**config.mk**
```make
export PLATFORM = asap7
export DESIGN_NAME = reg_bus_xchg_flat
export DESIGN_NICKNAME = d
export VERILOG_FILES = /design/src/rtl/reg_bus_xchg_if.sv /design/src/rtl/reg_bus_xchg.sv /design/src/flat_wrapper.sv
export SDC_FILE = /design/constraint.sdc
export NUM_CORES = 1
export LEC_CHECK = 0
export BUFFER_PORTS_ARGS = -buffer_cell BUFx2_ASAP7_75t_R
export CAP_MARGIN = 40
export CORE_UTILIZATION = 26
export CORNER = BC
export DETAILED_ROUTE_END_ITERATION = 10
export PLACE_DENSITY = 0.44
export SLEW_MARGIN = 0
export SYNTH_ARGS = -nofsm -noshare
export SYNTH_HDL_FRONTEND = slang
export SYNTH_SLANG_ARGS = --single-unit
```
**constraint.sdc**
```tcl
# times in ps, capacitances in fF
create_clock -name clk -period 445 [get_ports clk]
set_clock_uncertainty 10 [all_clocks]
set_input_delay 22.25 -clock clk [delete_from_list [all_inputs] [get_ports clk]]
set_output_delay 22.25 -clock clk [all_outputs]
set_load 0.5 [all_outputs]
```
**src/rtl/reg_bus_xchg_if.sv**
```systemverilog
// Handshake and bus signals of reg_bus_xchg.
// The master side issues requests; the slave side is the transfer controller.
interface reg_bus_xchg_if #(
    parameter int NREGS = 4,
    parameter int WIDTH = 8,
    localparam int IW = $clog2(NREGS)
);
    logic                   start;
    logic [1:0]             op;
    logic [IW-1:0]          sel_a;
    logic [IW-1:0]          sel_b;
    logic [WIDTH-1:0]       din;
    logic                   busy;
    logic                   done;
    logic [2:0]             state;
    logic [WIDTH-1:0]       bus;
    logic [NREGS*WIDTH-1:0] regs_flat;

    modport master (
        output start, op, sel_a, sel_b, din,
        input  busy, done, state, bus, regs_flat
    );

    modport slave (
        input  start, op, sel_a, sel_b, din,
        output busy, done, state, bus, regs_flat
    );
endinterface

```
**src/rtl/reg_bus_xchg.sv**
```systemverilog
// Register bank with a single internal bus; sequences swap, rotate-up and load
// transfers, one register-to-register move per clock.
//
// state | meaning
// IDLE  | waiting for start, captures op/sel/din
// SW1   | swap: tmp <= r[a]
// SW2   | swap: r[a] <= r[b]
// SW3   | swap: r[b] <= tmp
// ROT   | rotate: tmp <= r[N-1], then r[k] <= r[k-1] down to k=1, then r[0] <= tmp
// LOAD  | r[a] <= din
// DONE  | one-cycle completion pulse
module reg_bus_xchg #(
    parameter int NREGS = 4,
    parameter int WIDTH = 8
) (
    input logic         clk,
    input logic         rst,
    reg_bus_xchg_if.slave bif
);
    localparam int IW = $clog2(NREGS);

    typedef enum logic [2:0] {
        IDLE = 3'd0,
        SW1  = 3'd1,
        SW2  = 3'd2,
        SW3  = 3'd3,
        ROT  = 3'd4,
        LOAD = 3'd5,
        DONE = 3'd6
    } state_t;

    state_t           st, st_nxt;
    logic [WIDTH-1:0] r [NREGS];
    logic [WIDTH-1:0] tmp;
    logic [IW-1:0]    a_q, b_q;
    logic [WIDTH-1:0] din_q;
    logic [IW-1:0]    k, k_nxt;
    logic             rot_first, rot_first_nxt;

    logic [WIDTH-1:0] bus_v;
    logic             bank_we, tmp_we;
    logic [IW-1:0]    bank_idx;
    logic             a_bad, b_bad;

    always_ff @(posedge clk) begin
        if (!rst) begin
            st        <= IDLE;
            tmp       <= '0;
            a_q       <= '0;
            b_q       <= '0;
            din_q     <= '0;
            k         <= '0;
            rot_first <= 1'b0;
            for (int i = 0; i < NREGS; i++) r[i] <= WIDTH'(i + 1);
        end else begin
            st        <= st_nxt;
            k         <= k_nxt;
            rot_first <= rot_first_nxt;
            if (st == IDLE && bif.start) begin
                a_q   <= bif.sel_a;
                b_q   <= bif.sel_b;
                din_q <= bif.din;
            end
            if (tmp_we)  tmp         <= bus_v;
            if (bank_we) r[bank_idx] <= bus_v;
        end
    end

    always_comb begin
        st_nxt        = st;
        k_nxt         = k;
        rot_first_nxt = rot_first;
        bus_v         = '0;
        bank_we       = 1'b0;
        tmp_we        = 1'b0;
        bank_idx      = a_q;
        a_bad         = int'(bif.sel_a) >= NREGS;
        b_bad         = int'(bif.sel_b) >= NREGS;
        case (st)
            IDLE: begin
                k_nxt         = IW'(NREGS - 1);
                rot_first_nxt = 1'b1;
                if (bif.start) begin
                    case (bif.op)
                        2'b00:   st_nxt = (a_bad || b_bad) ? DONE : SW1;
                        2'b01:   st_nxt = ROT;
                        2'b10:   st_nxt = a_bad ? DONE : LOAD;
                        default: st_nxt = DONE;
                    endcase
                end
            end
            SW1: begin
                bus_v  = r[a_q];
                tmp_we = 1'b1;
                st_nxt = SW2;
            end
            SW2: begin
                bus_v    = r[b_q];
                bank_we  = 1'b1;
                bank_idx = a_q;
                st_nxt   = SW3;
            end
            SW3: begin
                bus_v    = tmp;
                bank_we  = 1'b1;
                bank_idx = b_q;
                st_nxt   = DONE;
            end
            ROT: begin
                // first cycle parks the top register; k only starts counting after it
                if (rot_first) begin
                    bus_v         = r[NREGS-1];
                    tmp_we        = 1'b1;
                    rot_first_nxt = 1'b0;
                end else if (k == '0) begin
                    bus_v    = tmp;
                    bank_we  = 1'b1;
                    bank_idx = '0;
                    st_nxt   = DONE;
                end else begin
                    bus_v    = r[k - IW'(1)];
                    bank_we  = 1'b1;
                    bank_idx = k;
                    k_nxt    = k - IW'(1);
                end
            end
            LOAD: begin
                bus_v    = din_q;
                bank_we  = 1'b1;
                bank_idx = a_q;
                st_nxt   = DONE;
            end
            DONE:    st_nxt = IDLE;
            default: st_nxt = IDLE;
        endcase
    end

    always_comb begin
        bif.regs_flat = '0;
        for (int i = 0; i < NREGS; i++) bif.regs_flat[i*WIDTH +: WIDTH] = r[i];
    end

    assign bif.bus   = bus_v;
    assign bif.busy  = (st != IDLE);
    assign bif.done  = (st == DONE);
    assign bif.state = st;
endmodule

```
**src/flat_wrapper.sv**
```systemverilog
// flat-port wrapper written by rule: the top's interface ports become plain ports
module reg_bus_xchg_flat 
#(
    parameter int NREGS = 4,
    parameter int WIDTH = 8
)
  (clk, rst, bif_start, bif_op, bif_sel_a, bif_sel_b, bif_din, bif_busy, bif_done, bif_state, bif_bus, bif_regs_flat);
  reg_bus_xchg_if #(.NREGS(NREGS), .WIDTH(WIDTH)) bif_i ();
  input logic clk;
  input logic rst;
  input wire logic [$bits(bif_i.start)-1:0] bif_start;
  input wire logic [$bits(bif_i.op)-1:0] bif_op;
  input wire logic [$bits(bif_i.sel_a)-1:0] bif_sel_a;
  input wire logic [$bits(bif_i.sel_b)-1:0] bif_sel_b;
  input wire logic [$bits(bif_i.din)-1:0] bif_din;
  output wire logic [$bits(bif_i.busy)-1:0] bif_busy;
  output wire logic [$bits(bif_i.done)-1:0] bif_done;
  output wire logic [$bits(bif_i.state)-1:0] bif_state;
  output wire logic [$bits(bif_i.bus)-1:0] bif_bus;
  output wire logic [$bits(bif_i.regs_flat)-1:0] bif_regs_flat;
  assign bif_i.start = bif_start;
  assign bif_i.op = bif_op;
  assign bif_i.sel_a = bif_sel_a;
  assign bif_i.sel_b = bif_sel_b;
  assign bif_i.din = bif_din;
  assign bif_busy = bif_i.busy;
  assign bif_done = bif_i.done;
  assign bif_state = bif_i.state;
  assign bif_bus = bif_i.bus;
  assign bif_regs_flat = bif_i.regs_flat;
  reg_bus_xchg #(.NREGS(NREGS), .WIDTH(WIDTH)) u_core (.clk(clk), .rst(rst), .bif(bif_i));
endmodule
```
**asap7_excerpts/config.mk**
```make
# Some lines of asap7/config.mk
# A value set with ?= is a default, which the design's own settings replace.
export DONT_USE_CELLS          = *x1p*_ASAP7* *xp*_ASAP7*
export DONT_USE_CELLS          += SDF* ICG*
export MIN_ROUTING_LAYER       ?= M2
export MIN_CLK_ROUTING_LAYER   ?= M4
export MAX_ROUTING_LAYER       ?= M7
```
**asap7_excerpts/tech.lef**
```lef
# Some lines of asap7/lef/asap7_tech_1x_201209.lef
LAYER M1
  TYPE ROUTING ;
  DIRECTION VERTICAL ;
  PITCH 0.036 ;
  WIDTH 0.018 ;
END M1
LAYER M2
  TYPE ROUTING ;
  DIRECTION HORIZONTAL ;
  WIDTH 0.018 ;
  PITCH 0.045 0.036 ;
END M2
LAYER M3
  TYPE ROUTING ;
  DIRECTION VERTICAL ;
  PITCH 0.036 ;
  WIDTH 0.018 ;
END M3
LAYER M4
  TYPE ROUTING ;
  DIRECTION HORIZONTAL ;
  PITCH 0.048 ;
  WIDTH 0.024 ;
END M4
LAYER M5
  TYPE ROUTING ;
  DIRECTION VERTICAL ;
  PITCH 0.048 ;
  WIDTH 0.024 ;
END M5
LAYER M6
  TYPE ROUTING ;
  DIRECTION HORIZONTAL ;
  PITCH 0.064 ;
  WIDTH 0.032 ;
END M6
LAYER M7
  TYPE ROUTING ;
  DIRECTION VERTICAL ;
  PITCH 0.064 ;
  WIDTH 0.032 ;
  TYPE ROUTING ;
  DIRECTION VERTICAL ;
END M7
# Some lines of asap7/lef/asap7sc7p5t_28_R_1x_220121a.lef
SITE asap7sc7p5t
  CLASS CORE ;
  SIZE 0.054 BY 0.270 ;
END asap7sc7p5t
```
**asap7_excerpts/setRC.tcl**
```tcl
# Some lines of asap7/setRC.tcl
# kohm/um and fF/um, for estimates until the routed wires are extracted.
set_layer_rc -layer M2 -resistance 4.62311E-02 -capacitance 1.84542E-01
set_layer_rc -layer M3 -resistance 3.63251E-02 -capacitance 1.53955E-01
set_layer_rc -layer M4 -resistance 2.03083E-02 -capacitance 1.89434E-01
set_layer_rc -layer M5 -resistance 1.93005E-02 -capacitance 1.71593E-01
set_layer_rc -layer M6 -resistance 1.18619E-02 -capacitance 1.76146E-01
set_layer_rc -layer M7 -resistance 1.25311E-02 -capacitance 1.47030E-01
set_wire_rc -signal -resistance 3.23151E-02 -capacitance 1.73323E-01
set_wire_rc -clock -resistance 5.13971E-02 -capacitance 1.44549E-01
```
**asap7_excerpts/cells.lib**
```liberty
/* Parts of the Liberty data used for synthesis and timing (excerpt, values as in the source).
   Cells: for some kinds of gate, the type with the most total area after synthesis of the first
   run. It also covers part of the worst setup path after synthesis of the first run. Delay tables
   are given for some arcs of that path, cut to the rows and columns near its slews and loads. Where
   several tables fit an arc's edges, the slowest sets its delay; tables that set no delay on this
   path are left out. Further tables are examples, with their first few index points only. Units and
   nominal conditions, the same in each file, are given once. Everything else is left out. */
/* asap7/lib/NLDM/asap7sc7p5t_AO_RVT_FF_nldm_211120.lib.gz */
library (asap7sc7p5t_AO_RVT_FF_nldm_211120) {
  delay_model : table_lookup;
  capacitive_load_unit (1,ff);
  leakage_power_unit : "1pW";
  time_unit : "1ps";
  voltage_unit : "1V";
  nom_temperature : 0;
  nom_voltage : 0.77;
  operating_conditions (PVT_0P77V_0C) {
    process : 1;
    temperature : 0;
    voltage : 0.77;
  }
  cell (AO21x1_ASAP7_75t_R) {
    area : 0.08748;
    leakage_power () {
      value : 82.0151;
    }
    pin (Y) {
      direction : output;
      function : "(A1 * A2) + (B)";
    }
    pin (A1) {
      direction : input;
      capacitance : 0.620008;
    }
    pin (A2) {
      direction : input;
      capacitance : 0.634173;
    }
    pin (B) {
      direction : input;
      capacitance : 0.634463;
    }
  }
}
/* asap7/lib/NLDM/asap7sc7p5t_INVBUF_RVT_FF_nldm_220122.lib.gz */
library (asap7sc7p5t_INVBUF_RVT_FF_nldm_211120) {
  lu_table_template (delay_template_7x7_x1) {
    variable_1 : input_net_transition;
    variable_2 : total_output_net_capacitance;
  }
  cell (BUFx12f_ASAP7_75t_R) {
    area : 0.26244;
    pin (Y) {
      direction : output;
      function : "A";
      timing () {
        related_pin : "A";
        timing_sense : positive_unate;
        timing_type : combinational;
        cell_rise (delay_template_7x7_x1) {
          index_1 ("20, 40");
          index_2 ("5.76, 11.52, 23.04, 46.08");
          values ( \
            "15.7783, 17.655, 20.8807, 26.7487", \
            "19.1883, 21.0962, 24.3763, 30.2871" \
          );
        }
      }
    }
    pin (A) {
      direction : input;
      capacitance : 2.60175;
    }
  }
  cell (BUFx2_ASAP7_75t_R) {
    area : 0.0729;
    leakage_power () {
      value : 86.9786;
    }
    pin (Y) {
      direction : output;
      function : "A";
    }
    pin (A) {
      direction : input;
      capacitance : 0.577042;
    }
  }
  cell (INVx11_ASAP7_75t_R) {
    area : 0.18954;
    pin (Y) {
      direction : output;
      function : "!A";
      timing () {
        related_pin : "A";
        timing_sense : negative_unate;
        timing_type : combinational;
        cell_fall (delay_template_7x7_x1) {
          index_1 ("10, 20");
          index_2 ("5.76, 11.52, 23.04");
          values ( \
            "5.64844, 7.37329, 10.1866", \
            "6.91176, 9.20746, 12.8084" \
          );
        }
      }
    }
    pin (A) {
      direction : input;
      capacitance : 7.03392;
    }
  }
}
/* asap7/lib/NLDM/asap7sc7p5t_OA_RVT_FF_nldm_211120.lib.gz */
library (asap7sc7p5t_OA_RVT_FF_nldm_211120) {
  lu_table_template (delay_template_7x7_x1) {
    variable_1 : input_net_transition;
    variable_2 : total_output_net_capacitance;
  }
  cell (OA211x2_ASAP7_75t_R) {
    area : 0.11664;
    leakage_power () {
      value : 109.87;
    }
    pin (Y) {
      direction : output;
      function : "(A1 * B * C) + (A2 * B * C)";
      timing () {
        related_pin : "B";
        timing_sense : positive_unate;
        timing_type : combinational;
        when : "(A1 * !A2 * C)";
        cell_rise (delay_template_7x7_x1) {
          index_1 ("10, 20, 40");
          index_2 ("1.44, 2.88, 5.76");
          values ( \
            "21.0047, 23.8775, 28.6563", \
            "23.1398, 26.0131, 30.7879", \
            "26.4805, 29.3783, 34.2161" \
          );
        }
      }
    }
    pin (A1) {
      direction : input;
      capacitance : 0.541166;
    }
    pin (A2) {
      direction : input;
      capacitance : 0.570419;
    }
    pin (B) {
      direction : input;
      capacitance : 0.437017;
    }
    pin (C) {
      direction : input;
      capacitance : 0.447261;
    }
  }
}
/* asap7/lib/NLDM/asap7sc7p5t_SIMPLE_RVT_FF_nldm_211120.lib.gz */
library (asap7sc7p5t_SIMPLE_RVT_FF_nldm_250407) {
  lu_table_template (delay_template_7x7) {
    variable_1 : input_net_transition;
    variable_2 : total_output_net_capacitance;
  }
  cell (AND3x2_ASAP7_75t_R) {
    area : 0.10206;
    pin (Y) {
      direction : output;
      function : "(A * B * C)";
      timing () {
        related_pin : "C";
        timing_sense : positive_unate;
        timing_type : combinational;
        cell_fall (delay_template_7x7) {
          index_1 ("5, 10, 20");
          index_2 ("1.44, 2.88");
          values ( \
            "13.1338, 15.2737", \
            "14.8486, 16.9892", \
            "18.0464, 20.1897" \
          );
        }
      }
    }
    pin (A) {
      direction : input;
      capacitance : 0.654126;
    }
    pin (B) {
      direction : input;
      capacitance : 0.612335;
    }
    pin (C) {
      direction : input;
      capacitance : 0.645518;
    }
  }
  cell (NAND2x1_ASAP7_75t_R) {
    area : 0.08748;
    cell_leakage_power : 73.0228;
    leakage_power () {
      value : 73.0228;
    }
    pin (Y) {
      direction : output;
      function : "(!A) + (!B)";
      timing () {
        related_pin : "B";
        timing_sense : negative_unate;
        timing_type : combinational;
        cell_rise (delay_template_7x7) {
          index_1 ("5, 10");
          index_2 ("0.72, 1.44");
          values ( \
            "6.22961, 8.31209", \
            "7.80387, 9.91639" \
          );
        }
      }
    }
    pin (A) {
      direction : input;
      capacitance : 1.07898;
    }
    pin (B) {
      direction : input;
      capacitance : 1.08055;
    }
  }
  cell (OR3x1_ASAP7_75t_R) {
    area : 0.08748;
    pin (Y) {
      direction : output;
      function : "(A) + (B) + (C)";
      timing () {
        related_pin : "C";
        timing_sense : positive_unate;
        timing_type : combinational;
        cell_fall (delay_template_7x7) {
          index_1 ("5, 10, 20");
          index_2 ("0.72, 1.44");
          values ( \
            "19.7481, 22.3152", \
            "20.6325, 23.1986", \
            "22.3352, 24.8895" \
          );
        }
      }
    }
    pin (A) {
      direction : input;
      capacitance : 0.653695;
    }
    pin (B) {
      direction : input;
      capacitance : 0.613187;
    }
    pin (C) {
      direction : input;
      capacitance : 0.646268;
    }
  }
}
/* asap7/lib/NLDM/asap7sc7p5t_SEQ_RVT_FF_nldm_220123.lib */
library (asap7sc7p5t_SEQ_RVT_FF_nldm_220123) {
  lu_table_template (delay_template_7x7) {
    variable_1 : input_net_transition;
    variable_2 : total_output_net_capacitance;
  }
  power_lut_template (passive_power_template_7x1) {
    variable_1 : input_transition_time;
  }
  cell (DFFHQNx1_ASAP7_75t_R) {
    area : 0.2916;
    leakage_power () {
      value : 150.698;
    }
    pin (QN) {
      direction : output;
      function : "IQN";
      timing () {
        related_pin : "CLK";
        timing_sense : non_unate;
        timing_type : rising_edge;
        cell_rise (delay_template_7x7) {
          index_1 ("5, 10");
          index_2 ("0.72, 1.44, 2.88");
          values ( \
            "33.7549, 37.0862, 42.5329", \
            "35.3278, 38.6193, 44.0722" \
          );
        }
      }
    }
    pin (CLK) {
      direction : input;
      capacitance : 0.52201;
      internal_power () {
        when : "(!D * !QN)";
        fall_power (passive_power_template_7x1) {
          index_1 ("5, 10");
          values ( \
            "0.729938, 0.724046" \
          );
        }
      }
    }
    pin (D) {
      direction : input;
      capacitance : 0.62135;
    }
    ff (IQN,IQNN) {
      clocked_on : "CLK";
      next_state : "!D";
    }
  }
}
```
Use of the excerpt's cells after synthesis of the first run.
Cells by type: DFFHQNx1 (number 62, area 18.079 um2); OA211x2 (number 91, area 10.614 um2); NAND2x1 (number 84, area 7.348 um2); BUFx2 (number 29, area 2.114 um2); AO21x1 (number 24, area 2.100 um2); BUFx12f (number 2, area 0.525 um2); AND3x2 (number 3, area 0.306 um2); OR3x1 (number 3, area 0.262 um2); INVx11 (number 1, area 0.190 um2); types not in the excerpt (20) (number 154, area 14.420 um2); total (number 453, area 55.958 um2).

Worst setup path after synthesis of the first run, arc by arc. Ideal clock, no wire load.

Path type: reg-to-reg. Launch clock arrival: 0.0 ps.

Arc by arc: DFFHQNx1 (arc CLK->QN, transitions rise->rise, slew at the input 0.0 ps, fanout 1, load capacitance 2.60 fF, arc delay 39.9 ps); BUFx12f (arc A->Y, transitions rise->rise, slew at the input 24.3 ps, fanout 9, load capacitance 12.95 fF, arc delay 18.8 ps); INVx11 (arc A->Y, transitions rise->fall, slew at the input 11.6 ps, fanout 8, load capacitance 7.29 fF, arc delay 6.3 ps); OR3x1 (arc C->Y, transitions fall->fall, slew at the input 7.2 ps, fanout 1, load capacitance 1.33 fF, arc delay 22.3 ps); BUFx6f (arc A->Y, transitions fall->fall, slew at the input 11.6 ps, fanout 7, load capacitance 5.76 fF, arc delay 15.5 ps); AND3x2 (arc C->Y, transitions fall->fall, slew at the input 8.4 ps, fanout 2, load capacitance 1.13 fF, arc delay 13.8 ps); OR5x1 (arc D->Y, transitions fall->fall, slew at the input 6.0 ps, fanout 1, load capacitance 1.33 fF, arc delay 33.9 ps); BUFx6f (arc A->Y, transitions fall->fall, slew at the input 14.7 ps, fanout 5, load capacitance 6.92 fF, arc delay 17.0 ps); BUFx12f (arc A->Y, transitions fall->fall, slew at the input 9.4 ps, fanout 10, load capacitance 7.23 fF, arc delay 14.1 ps); NAND2x1 (arc B->Y, transitions fall->rise, slew at the input 7.2 ps, fanout 1, load capacitance 0.44 fF, arc delay 6.1 ps); OA211x2 (arc B->Y, transitions rise->rise, slew at the input 14.2 ps, fanout 1, load capacitance 0.62 fF, arc delay 20.3 ps).

Arrival: 208.1 ps. Data required time: 419.8 ps. Path slack: 211.7 ps.

==> results_dict.tcl, run 1 <==
set metrics [dict create \
    status "finished, final reports clean" \
    ffs_w_async_s_r_synth_pct 0 \
    kind_of_path_behind_the_tightest_hold_check "input port to flop" \
    hold-path-cell-count 3 \
    postSynthCellCount 453 \
    endpoint_kind "output port" \
    grt_max_degree 53 \
    post-synth-top-area-fraction_pct 32.31 \
    p_sw_share_pct 40.12 \
    final_nets 530 \
    clock_pin_slew_of_the_registers_on_the_worst_case_setup_and_hold_paths_ps 16 \
    global_route.usage.total_pct 7.134 \
    globalplace.congestion 0.5453 \
    ir_drop_mv 3.394 \
    p_per_area_nw_per_um2 17400 \
    fin_crit_sh_pct 74.16 \
    clock_tree_from_tritoncts "done" \
    element_type_at_the_critical_path_start "flop" \
    power.share.sequential_pct 36.5 \
    r2r.worst_path.cells 6 \
    number_of_global_route_vias_before_repair 4161 \
    timing.setup.tns_ps 0 \
    grt_pass1_wl_um 2391 \
    synth_ff_type "DFFHQNx1_ASAP7_75t_R" \
    cpLargestDelayFamily "flip-flops" \
    yosys.cell_types.count 29 \
    setup.reg_to_reg.worst_slack_ps 163 \
    fillerInstances 1067 \
    io_buffers 61 \
    die_area_um2 277.9 \
    synth_area_um2 55.96 \
    synth.net_count 470 \
    hold_viol 0 \
    cts_max_path_buffers 2 \
    dpl_cell_area_um2 60.24 \
    timing_worst_slew_pin_value_ps 161.2 \
    layout-drive-gt1-share_pct 49.42 \
    ys_seq_area_share_pct 32.31 \
    wl_m4_um 102 \
    crit_path_cell_trace "INVx1, OA211x2, OA21x2, OR4x1, BUFx2" \
    routed_wire_length_um 1641 \
    antennaDiodeCount 0 \
    p_leak_nw 42.64 \
    max_clock_freq_mhz 3030 \
    m2_wire_length_um 677 \
    rr_startpoint "u_core.bif.state[2]" \
    ys_top_cells_by_area "DFFHQNx1_ASAP7_75t_R, OA211x2_ASAP7_75t_R, NAND2x1_ASAP7_75t_R" \
    synth-seq-cells 62 \
    initial_core_util_pct 26.23 \
    maxSlewViolCount 0 \
    die_width_um 16.67 \
    cp_data_arrival_time_ps 298 \
    yosys.cell_count.top_type "OA211x2_ASAP7_75t_R" \
    worstSkewPairLatency_ps 47 \
    rr_endpoint "u_core.r[0][1]" \
    clockPowerShare_pct 15.5 \
    detailroute.wirelength.m3_um 822 \
    comb_power_share_pct 48.0 \
    routed_wire_length_per_instance_um 2.621 \
    holdPathEnd "u_core.bif.state[2]" \
    maxSlewHeadroom_pct 49.63 \
    dieHeight_um 16.67 \
    cell_internal_pwr_mw 0.6659 \
    tritoncts_num_sinks 62 \
    floorplan_core_area_um2 213.4 \
    layout.area.seq_um2 18.08 \
    io_pins 62 \
    route.antenna.remaining_nets 0 \
    design_area_um2 63.93 \
    grt_setup_unrepaired "no" \
    timing_worst_setup_path_type "flop to output port" \
    crit_buf_inv 2 \
    multi_input_combinational_cell_area_um2 31.99 \
    synth_top_cells_by_count "OA211x2_ASAP7_75t_R, NAND2x1_ASAP7_75t_R, DFFHQNx1_ASAP7_75t_R" \
    vias_per_cell 7.307 \
    first_pass_iters 3 \
    cts_made_buffers 9 \
    crit_slowest_cell "DFFHQNx1_ASAP7_75t_R" \
    finalWorstPathRequiredPeriod_ps 330.0 \
    max_stage_delay_ps 88 \
    std_cell_rows 54 \
    detailed_router_s_first_iteration_violation_count 92 \
    cp.required_ps 413 \
    maxCapViolations 0 \
    flow.area_growth_from_synthesis_pct 14.25 \
    globalRoute.totalOverflow 0 \
    synth_area_leader_cell "DFFHQNx1_ASAP7_75t_R" \
    ctsHtreeMaxLevel 3 \
    power.switching_mw 0.4462 \
    drc 0 \
    yosysWarningCount 1 \
    detailed_place_hpwl_um 1127 \
    clock_tree.root_cell "BUFx4_ASAP7_75t_R" \
    final-setup-viol-count 0 \
    critPathMaxFanout 18 \
    post_synth.cell_area_avg_um2 0.1235 \
    hold_crit_start "bif_start" \
    vias 4574 \
]
[what timing repair did]
action | in CTS | in global routing
hold buffers | 26 | 0
endpoints found under the setup margin | 0 | 0
gates resized for setup | 0 | 0
hold endpoints to repair | 18 | 0
setup buffers | 0 | 0
[routing by layer]
metal | share of wire (%) | track usage (%) | vias up
M7 | 0 | 0 | -
M3 | 50 | 14.94 | 235
M1 | - | - | 1734
M5 | 2.4 | 1.612 | 0
M2 | 41 | 15.83 | 2558
M4 | 6.2 | 2.074 | 47
M6 | 0 | 0 | 0
[per-stage QoR]
stage	utilization (%)	power [mW]	cells	hold WS, ps	worst slack, ps
floorplan	-	0.8678	453	15.49	211.7
global placement	28.11	0.9405	583	34.94	163.3
detailed placement	28.24	0.9409	584	34.88	161.2
CTS	29.96	1.116	626	0.3970	115.0
global route	29.96	1.152	626	0.4925	109.1
finish	29.96	1.112	626	2.766	115.0
[worst max-delay path by stage]
stage               slack [ps]              to                 from  depth (start not counted)
floorplan                  212  u_core.r[0][7]  u_core.bif.state[2]                         10
global placement           163  u_core.r[0][1]  u_core.bif.state[2]                          6
detailed placement         161  u_core.r[0][3]  u_core.bif.state[2]                          6
CTS                        115      bif_bus[5]          u_core.k[1]                          6
global route               109      bif_bus[6]          u_core.k[1]                          6
finish                     115      bif_bus[2]                 flop                          5
[tightest hold or removal path, stage by stage]
cell,delay (ps)
BUFx2_ASAP7_75t_R,10
BUFx2_ASAP7_75t_R,16
OA211x2_ASAP7_75t_R,22
[power by group through the flow]
stage	combinational, mW	clock [mW]	sequential [mW]
6_report	0.534	0.172	0.406
5_1_grt	0.561	0.182	0.410
4_1_cts	0.535	0.176	0.405
3_5_place_dp	0.528	0	0.413
3_3_place_gp	0.521	0	0.420
2_1_floorplan	0.508	0	0.360
[layout by cell type, fill, tap and decap left out, drive strengths merged, types with 4 or more instances in the layout]
master and n:
NOR2 6, BUF 104, OR4 9, OA21 34
AND3 7, AO21 24, OAI22 10, INV 47
OAI21 4, DFFHQN 62, AND2 5, NAND2 85
OA22 10, OA211 91, AO22 7
[registers in the layout, indices dropped and copies added, names as in the netlist, named ones only]
signal,cells
u_core.k,2
u_core.r,32
u_core.bif.state,3
u_core.b_q,2
u_core.tmp,8
u_core.a_q,2
u_core.din_q,8
u_core.rot_first,1
[cell families after synthesis]
kind of cell | after synthesis | share of synthesized area, %
AO/OA/AOI/OAI | 183 | 37.44
buffers and inverters | 86 | 10.53
flip-flops | 62 | 32.31
AND/OR/NAND/NOR | 122 | 19.72
[cell type report]
| type | instances | share of cell area, % |
|---|---|---|
| well taps | 108 | 4.926 |
| clock buffers | 14 | 2.577 |
| repair buffers | 90 | 10.60 |
| inverters | 45 | 3.352 |
| clock inverters | 2 | 0.2281 |
| flip-flops and latches | 62 | 28.28 |
| multi-input cells | 305 | 50.03 |
Power figures use the tool's default switching activity.
==> inputs of run 2 (changes only) <==
PLACE_DENSITY = 0.46   (was 0.44)
clock period = 290 ps   (was 445 ps; I/O delays follow)
==> run 2 against run 1 <==
Effect of this change:
- largest power group unchanged
- wire length increased by 1.4%
- setup slack got worse by 100 ps
- register-to-register slack got worse by 130 ps
==> results_dict.tcl, run 2 (synthesized netlist as in run 1, its figures left out) <==
set metrics [dict create \
    status "finished, final reports clean" \
    element_type_at_the_critical_path_start "flop" \
    ir_drop_mv 4.963 \
    max_clock_freq_mhz 3624 \
    initial_core_util_pct 26.23 \
    global_route.usage.total_pct 7.320 \
    vias 4622 \
    largest-register "u_core.r" \
    die_width_um 16.67 \
    number_of_global_route_vias_before_repair 4337 \
    timing_worst_setup_path_type "flop to output port" \
    route.antenna.remaining_nets 0 \
    hold-path-cell-count 4 \
    detailed_router_s_first_iteration_violation_count 121 \
    die_area_um2 277.9 \
    cts_made_buffers 9 \
    routed_wire_length_um 1664 \
    fin_crit_sh_pct 95.15 \
    layout-drive-gt1-share_pct 52.77 \
    clockPowerShare_pct 16.5 \
    setup.reg_to_reg.worst_slack_ps 32 \
    final_nets 554 \
    globalplace.congestion 0.5640 \
    finalCoreUtilization_pct 30.91 \
    r2r.worst_path.cells 6 \
    kind_of_path_behind_the_tightest_hold_check "input port to flop" \
    tritoncts_num_sinks 62 \
    vias_per_cell 7.111 \
    finalWorstPathRequiredPeriod_ps 275.9 \
    power.switching_mw 0.6950 \
    detailed_place_hpwl_um 1170 \
    cts_max_path_buffers 2 \
    clock_tree.root_cell "BUFx4_ASAP7_75t_R" \
    cell_internal_pwr_mw 1.061 \
    power.share.sequential_pct 32.3 \
    cp_data_arrival_time_ps 251 \
    comb_power_share_pct 51.2 \
    drc 0 \
    flow.area_growth_from_synthesis_pct 17.87 \
    dpl_cell_area_um2 60.77 \
    maxSlewViolCount 0 \
    first_pass_iters 4 \
    antennaDiodeCount 0 \
    timing_worst_slew_pin_value_ps 132.1 \
    p_leak_nw 44.29 \
    grt_pass1_wl_um 2470 \
    top_flop_regs "u_core.r (32), u_core.din_q (8), u_core.tmp (8)" \
    holdPathEnd "u_core.a_q[1]" \
    clock_pin_slew_of_the_registers_on_the_worst_case_setup_and_hold_paths_ps 16 \
    rr_startpoint "u_core.bif.state[2]" \
    design_area_um2 65.96 \
    rr_endpoint "u_core.r[1][2]" \
    ctsHtreeMaxLevel 3 \
    dieHeight_um 16.67 \
    p_sw_share_pct 39.57 \
    maxCapViolations 0 \
    hold_crit_start "bif_sel_a[1]" \
    endpoint_kind "output port" \
    cp.required_ps 266 \
    std_cell_rows 54 \
    postCtsSetupBuffers 0 \
    largest_register_ff_count 32 \
    mostFrequentLayoutCells "BUFx2_ASAP7_75t_R, OA211x2_ASAP7_75t_R, NAND2x1_ASAP7_75t_R" \
    maxSlewHeadroom_pct 58.72 \
    critPathMaxFanout 10 \
    worstSkewPairLatency_ps 47 \
    final-setup-viol-count 0 \
    io_pins 62 \
    io_buffers 61 \
    fillerInstances 1061 \
    grt_setup_unrepaired "no" \
    floorplan_core_area_um2 213.4 \
    p_per_area_nw_per_um2 26630 \
    hold_viol 0 \
    grt_max_degree 44 \
    timing.setup.tns_ps 0 \
    clock_tree_from_tritoncts "done" \
    layout.cells.most_common "BUFx2_ASAP7_75t_R" \
    globalRoute.totalOverflow 0 \
    routed_wire_length_per_instance_um 2.560 \
]
==> run 2: worst max-delay path, cell delays in order, from the launching register on <==
cell and delay [ps]:
DFFHQNx2_ASAP7_75t_R 62, NAND2x1_ASAP7_75t_R 42, OA22x2_ASAP7_75t_R 29, OAI22x1_ASAP7_75t_R 9, OR4x1_ASAP7_75t_R 40, BUFx2_ASAP7_75t_R 21
==> run 2: what timing repair did <==
action	CTS	global route
hold buffers	41	1
gates cloned	0	0
pin swaps	0	0
resized for setup	2	4
endpoints found under the setup margin	8	8
hold endpoints to repair	26	1
==> run 2: metrics by stage <==
stage,setup slack (ps),hold WS [ps],cells,power (mW)
2_1_floorplan,56.74,7.743,453,1.332
3_3_place_gp,27.12,27.21,592,1.451
3_5_place_dp,26.30,27.16,592,1.452
4_1_cts,2.388,0.1105,649,1.757
5_1_grt,6.551,1.045,650,1.820
6_report,14.08,2.828,650,1.756
==> run 2: how the worst max path moves through the flow <==
stage | start | end | slack [ps]
floorplan | u_core.bif.state[2] | u_core.r[0][7] | 57
detailed placement | u_core.bif.state[2] | u_core.r[1][5] | 26
CTS | flop | bif_bus[5] | 2
global placement | u_core.bif.state[2] | u_core.r[1][7] | 27
global route | u_core.bif.state[2] | bif_bus[6] | 7
finish | u_core.bif.state[2] | bif_bus[5] | 14
==> run 2: routing by layer <==
metal | wire length (um) | global-route usage (%) | vias up
M1 | - | - | 1782
M2 | 671 | 15.99 | 2594
M3 | 855 | 15.44 | 196
M4 | 90 | 1.682 | 50
M5 | 47 | 2.265 | 0
M6 | 0 | 0 | 0
M7 | 0 | 0 | -
==> run 2: power groups by stage <==
stage,combinational [mW],clock [mW],sequential (mW)
detailed placement,0.872,0,0.579
floorplan,0.779,0,0.552
global route,0.942,0.304,0.573
finish,0.899,0.290,0.568
global placement,0.872,0,0.579
CTS,0.898,0.292,0.568
==> run 2: cell type report <==
cell class | instances | area (um^2) | share of cell area (%)
Clock buffer | 15 | 1.925 | 2.918
Timing Repair Buffer | 114 | 8.471 | 12.84
Sequential cell | 62 | 18.12 | 27.48
Inverter | 45 | 2.143 | 3.249
Tap cell | 108 | 3.149 | 4.775
Multi-Input combinational cell | 305 | 32.08 | 48.63
Clock inverter | 1 | 0.07290 | 0.1105
==> inputs of run 3 (changes only) <==
PLACE_DENSITY = 0.44   (was 0.46)
SLEW_MARGIN = 5   (was 0)
clock period = 330 ps   (was 290 ps; I/O delays follow)
==> run 3 against run 2 <==
Effect of this change:
- register-to-register slack better by 17 ps
- hold slack worse by 0.59 ps
- setup slack better by 6.4 ps
- non-clock buffer count down 8
- sequential power down 10%
- combinational power down 15%
- die area unchanged
- first-iteration DRC count down 14%
- critical path depth unchanged
- global-route usage about the same
- sequential share of layout area up 0.14 points
- cell count down 1.2%
- critical endpoint is now bif_bus[6]
- largest power group unchanged
==> results_dict.tcl, run 3 (synthesized netlist as in run 1, its figures left out) <==
set metrics [dict create \
    layout-drive-gt1-share_pct 50.94 \
    maxSlewHeadroom_pct 56.98 \
    die_width_um 16.67 \
    dpl_cell_area_um2 60.59 \
    post_layout_nonfiller_instances 642 \
    clockPowerShare_pct 18.1 \
    hold_viol 0 \
    crit_path_cell_trace "NAND2x1, OR3x1, OAI22x1, OR4x1, BUFx2" \
    vias 4732 \
    p_per_area_nw_per_um2 23770 \
    timing.setup.tns_ps 0 \
    routed_wire_length_um 1676 \
    initial_core_util_pct 26.23 \
    mostFrequentLayoutCells "BUFx2_ASAP7_75t_R, OA211x2_ASAP7_75t_R, NAND2x1_ASAP7_75t_R" \
    tritoncts_num_sinks 62 \
    cts_max_path_buffers 2 \
    comb_power_share_pct 49.1 \
    p_leak_nw 43.83 \
    globalRoute.totalOverflow 0 \
    clock_tree_from_tritoncts "done" \
    largest_register_ff_count 32 \
    fillerInstances 1087 \
    worst_hold_slack_ps 2.233 \
    power.share.sequential_pct 32.8 \
    ctsHtreeMaxLevel 3 \
    grt_setup_unrepaired "no" \
    clock_pin_slew_of_the_registers_on_the_worst_case_setup_and_hold_paths_ps 18 \
    cp_data_arrival_time_ps 283 \
    die_area_um2 277.9 \
    cp.required_ps 304 \
    postCtsSetupBuffers 0 \
    drc 0 \
    largest-register "u_core.r" \
    power_mw 1.556 \
    status "finished, final reports clean" \
    io_pins 62 \
    global_route.usage.total_pct 7.353 \
    clock_tree.root_cell "BUFx4_ASAP7_75t_R" \
    fin_crit_sh_pct 93.78 \
    std_cell_rows 54 \
    timing_worst_setup_path_type "flop to output port" \
    cts_made_buffers 9 \
    io_buffers 61 \
    timing_worst_slew_pin_value_ps 137.7 \
    layout.cells.most_common "BUFx2_ASAP7_75t_R" \
    multi_input_combinational_cell_area_um2 31.99 \
    globalplace.congestion 0.5621 \
    floorplan_core_area_um2 213.4 \
    endpoint_kind "output port" \
    routed_wire_length_per_instance_um 2.611 \
    setup.reg_to_reg.worst_slack_ps 48 \
    power.switching_mw 0.6070 \
    layout.area.seq_um2 18.08 \
    final-setup-viol-count 0 \
    number_of_global_route_vias_before_repair 4234 \
    crit_buf_inv 1 \
    max_clock_freq_mhz 3231 \
    detailed_router_s_first_iteration_violation_count 104 \
    p_sw_share_pct 39.01 \
    cpLargestDelayFamily "simple AND/OR/NAND/NOR gates" \
    kind_of_path_behind_the_tightest_hold_check "input port to flop" \
    element_type_at_the_critical_path_start "flop" \
    antennaDiodeCount 0 \
    crit_slowest_cell "DFFHQNx1_ASAP7_75t_R" \
    vias_per_cell 7.371 \
    grt_max_degree 33 \
    placed_cells 590 \
    finalWorstPathRequiredPeriod_ps 309.5 \
    route.antenna.remaining_nets 0 \
    ir_drop_mv 4.232 \
    top_flop_regs "u_core.r (32), u_core.din_q (8), u_core.tmp (8)" \
    worstSkewPairLatency_ps 48 \
    flow.area_growth_from_synthesis_pct 16.99 \
    dieHeight_um 16.67 \
    first_pass_iters 4 \
    maxCapViolations 0 \
    critPathMaxFanout 9 \
    final_nets 546 \
    max_stage_delay_ps 61 \
    grt_pass1_wl_um 2451 \
    cell_internal_pwr_mw 0.9489 \
    design_area_um2 65.46 \
    maxSlewViolCount 0 \
    detailed_place_hpwl_um 1165 \
]
[run 3: power groups by stage]
stage | sequential, mW | clock (mW) | combinational, mW
after detailed placement | 0.523 | 0 | 0.749
after floorplan | 0.485 | 0 | 0.685
after CTS | 0.512 | 0.285 | 0.761
final | 0.510 | 0.282 | 0.764
after global placement | 0.523 | 0 | 0.749
after global routing | 0.517 | 0.295 | 0.801
[run 3: final cells by class]
| type | instances | area share, % |
|---|---|---|
| Sequential cell | 62 | 27.62 |
| Timing Repair Buffer | 106 | 12.00 |
| Multi-Input combinational cell | 305 | 48.86 |
| Inverter | 45 | 3.274 |
| Tap cell | 108 | 4.811 |
| Clock buffer | 16 | 3.430 |
[run 3: stage by stage]
| step | util (%) | setup slack (ps) |
|---|---|---|
| 3_5_place_dp | 28.40 | 48.16 |
| 2_1_floorplan | - | 96.74 |
| 6_report | 30.68 | 20.53 |
| 4_1_cts | 30.51 | 18.22 |
| 5_1_grt | 30.68 | 7.626 |
| 3_3_place_gp | 28.40 | 51.31 |
[run 3: path summary, 6_finish.rpt]
path,from,endpoint,cells past startpoint
max,u_core.bif.state[0],bif_bus[6],5
min,bif_din[2],u_core.din_q[2],4
max reg2reg,u_core.bif.state[2],u_core.r[0][2],6
min reg2reg,u_core.r[3][5],u_core.r[3][5],2
[run 3: what timing repair did]
item	CTS	global route
hold buffers	31	5
endpoints found under the setup margin	0	0
resized for setup	0	0
hold endpoints to repair	19	5
[run 3: layer usage]
metal / track usage, % / wire length (um) / up-vias
M7: 0 / 0 / -
M6: 0 / 0 / 0
M5: 2.599 / 57 / 0
M4: 2.214 / 121 / 56
M3: 14.59 / 811 / 273
M2: 16.38 / 685 / 2637
M1: - / - / 1766
[run 3: worst register-to-register path, stage by stage, from the launching register on]
cell and delay [ps]:
DFFHQNx1_ASAP7_75t_R 76, INVx11_ASAP7_75t_R 13, OR3x1_ASAP7_75t_R 39, AND3x2_ASAP7_75t_R 23
OR5x1_ASAP7_75t_R 67, NAND2x1_ASAP7_75t_R 24, OA211x2_ASAP7_75t_R 22
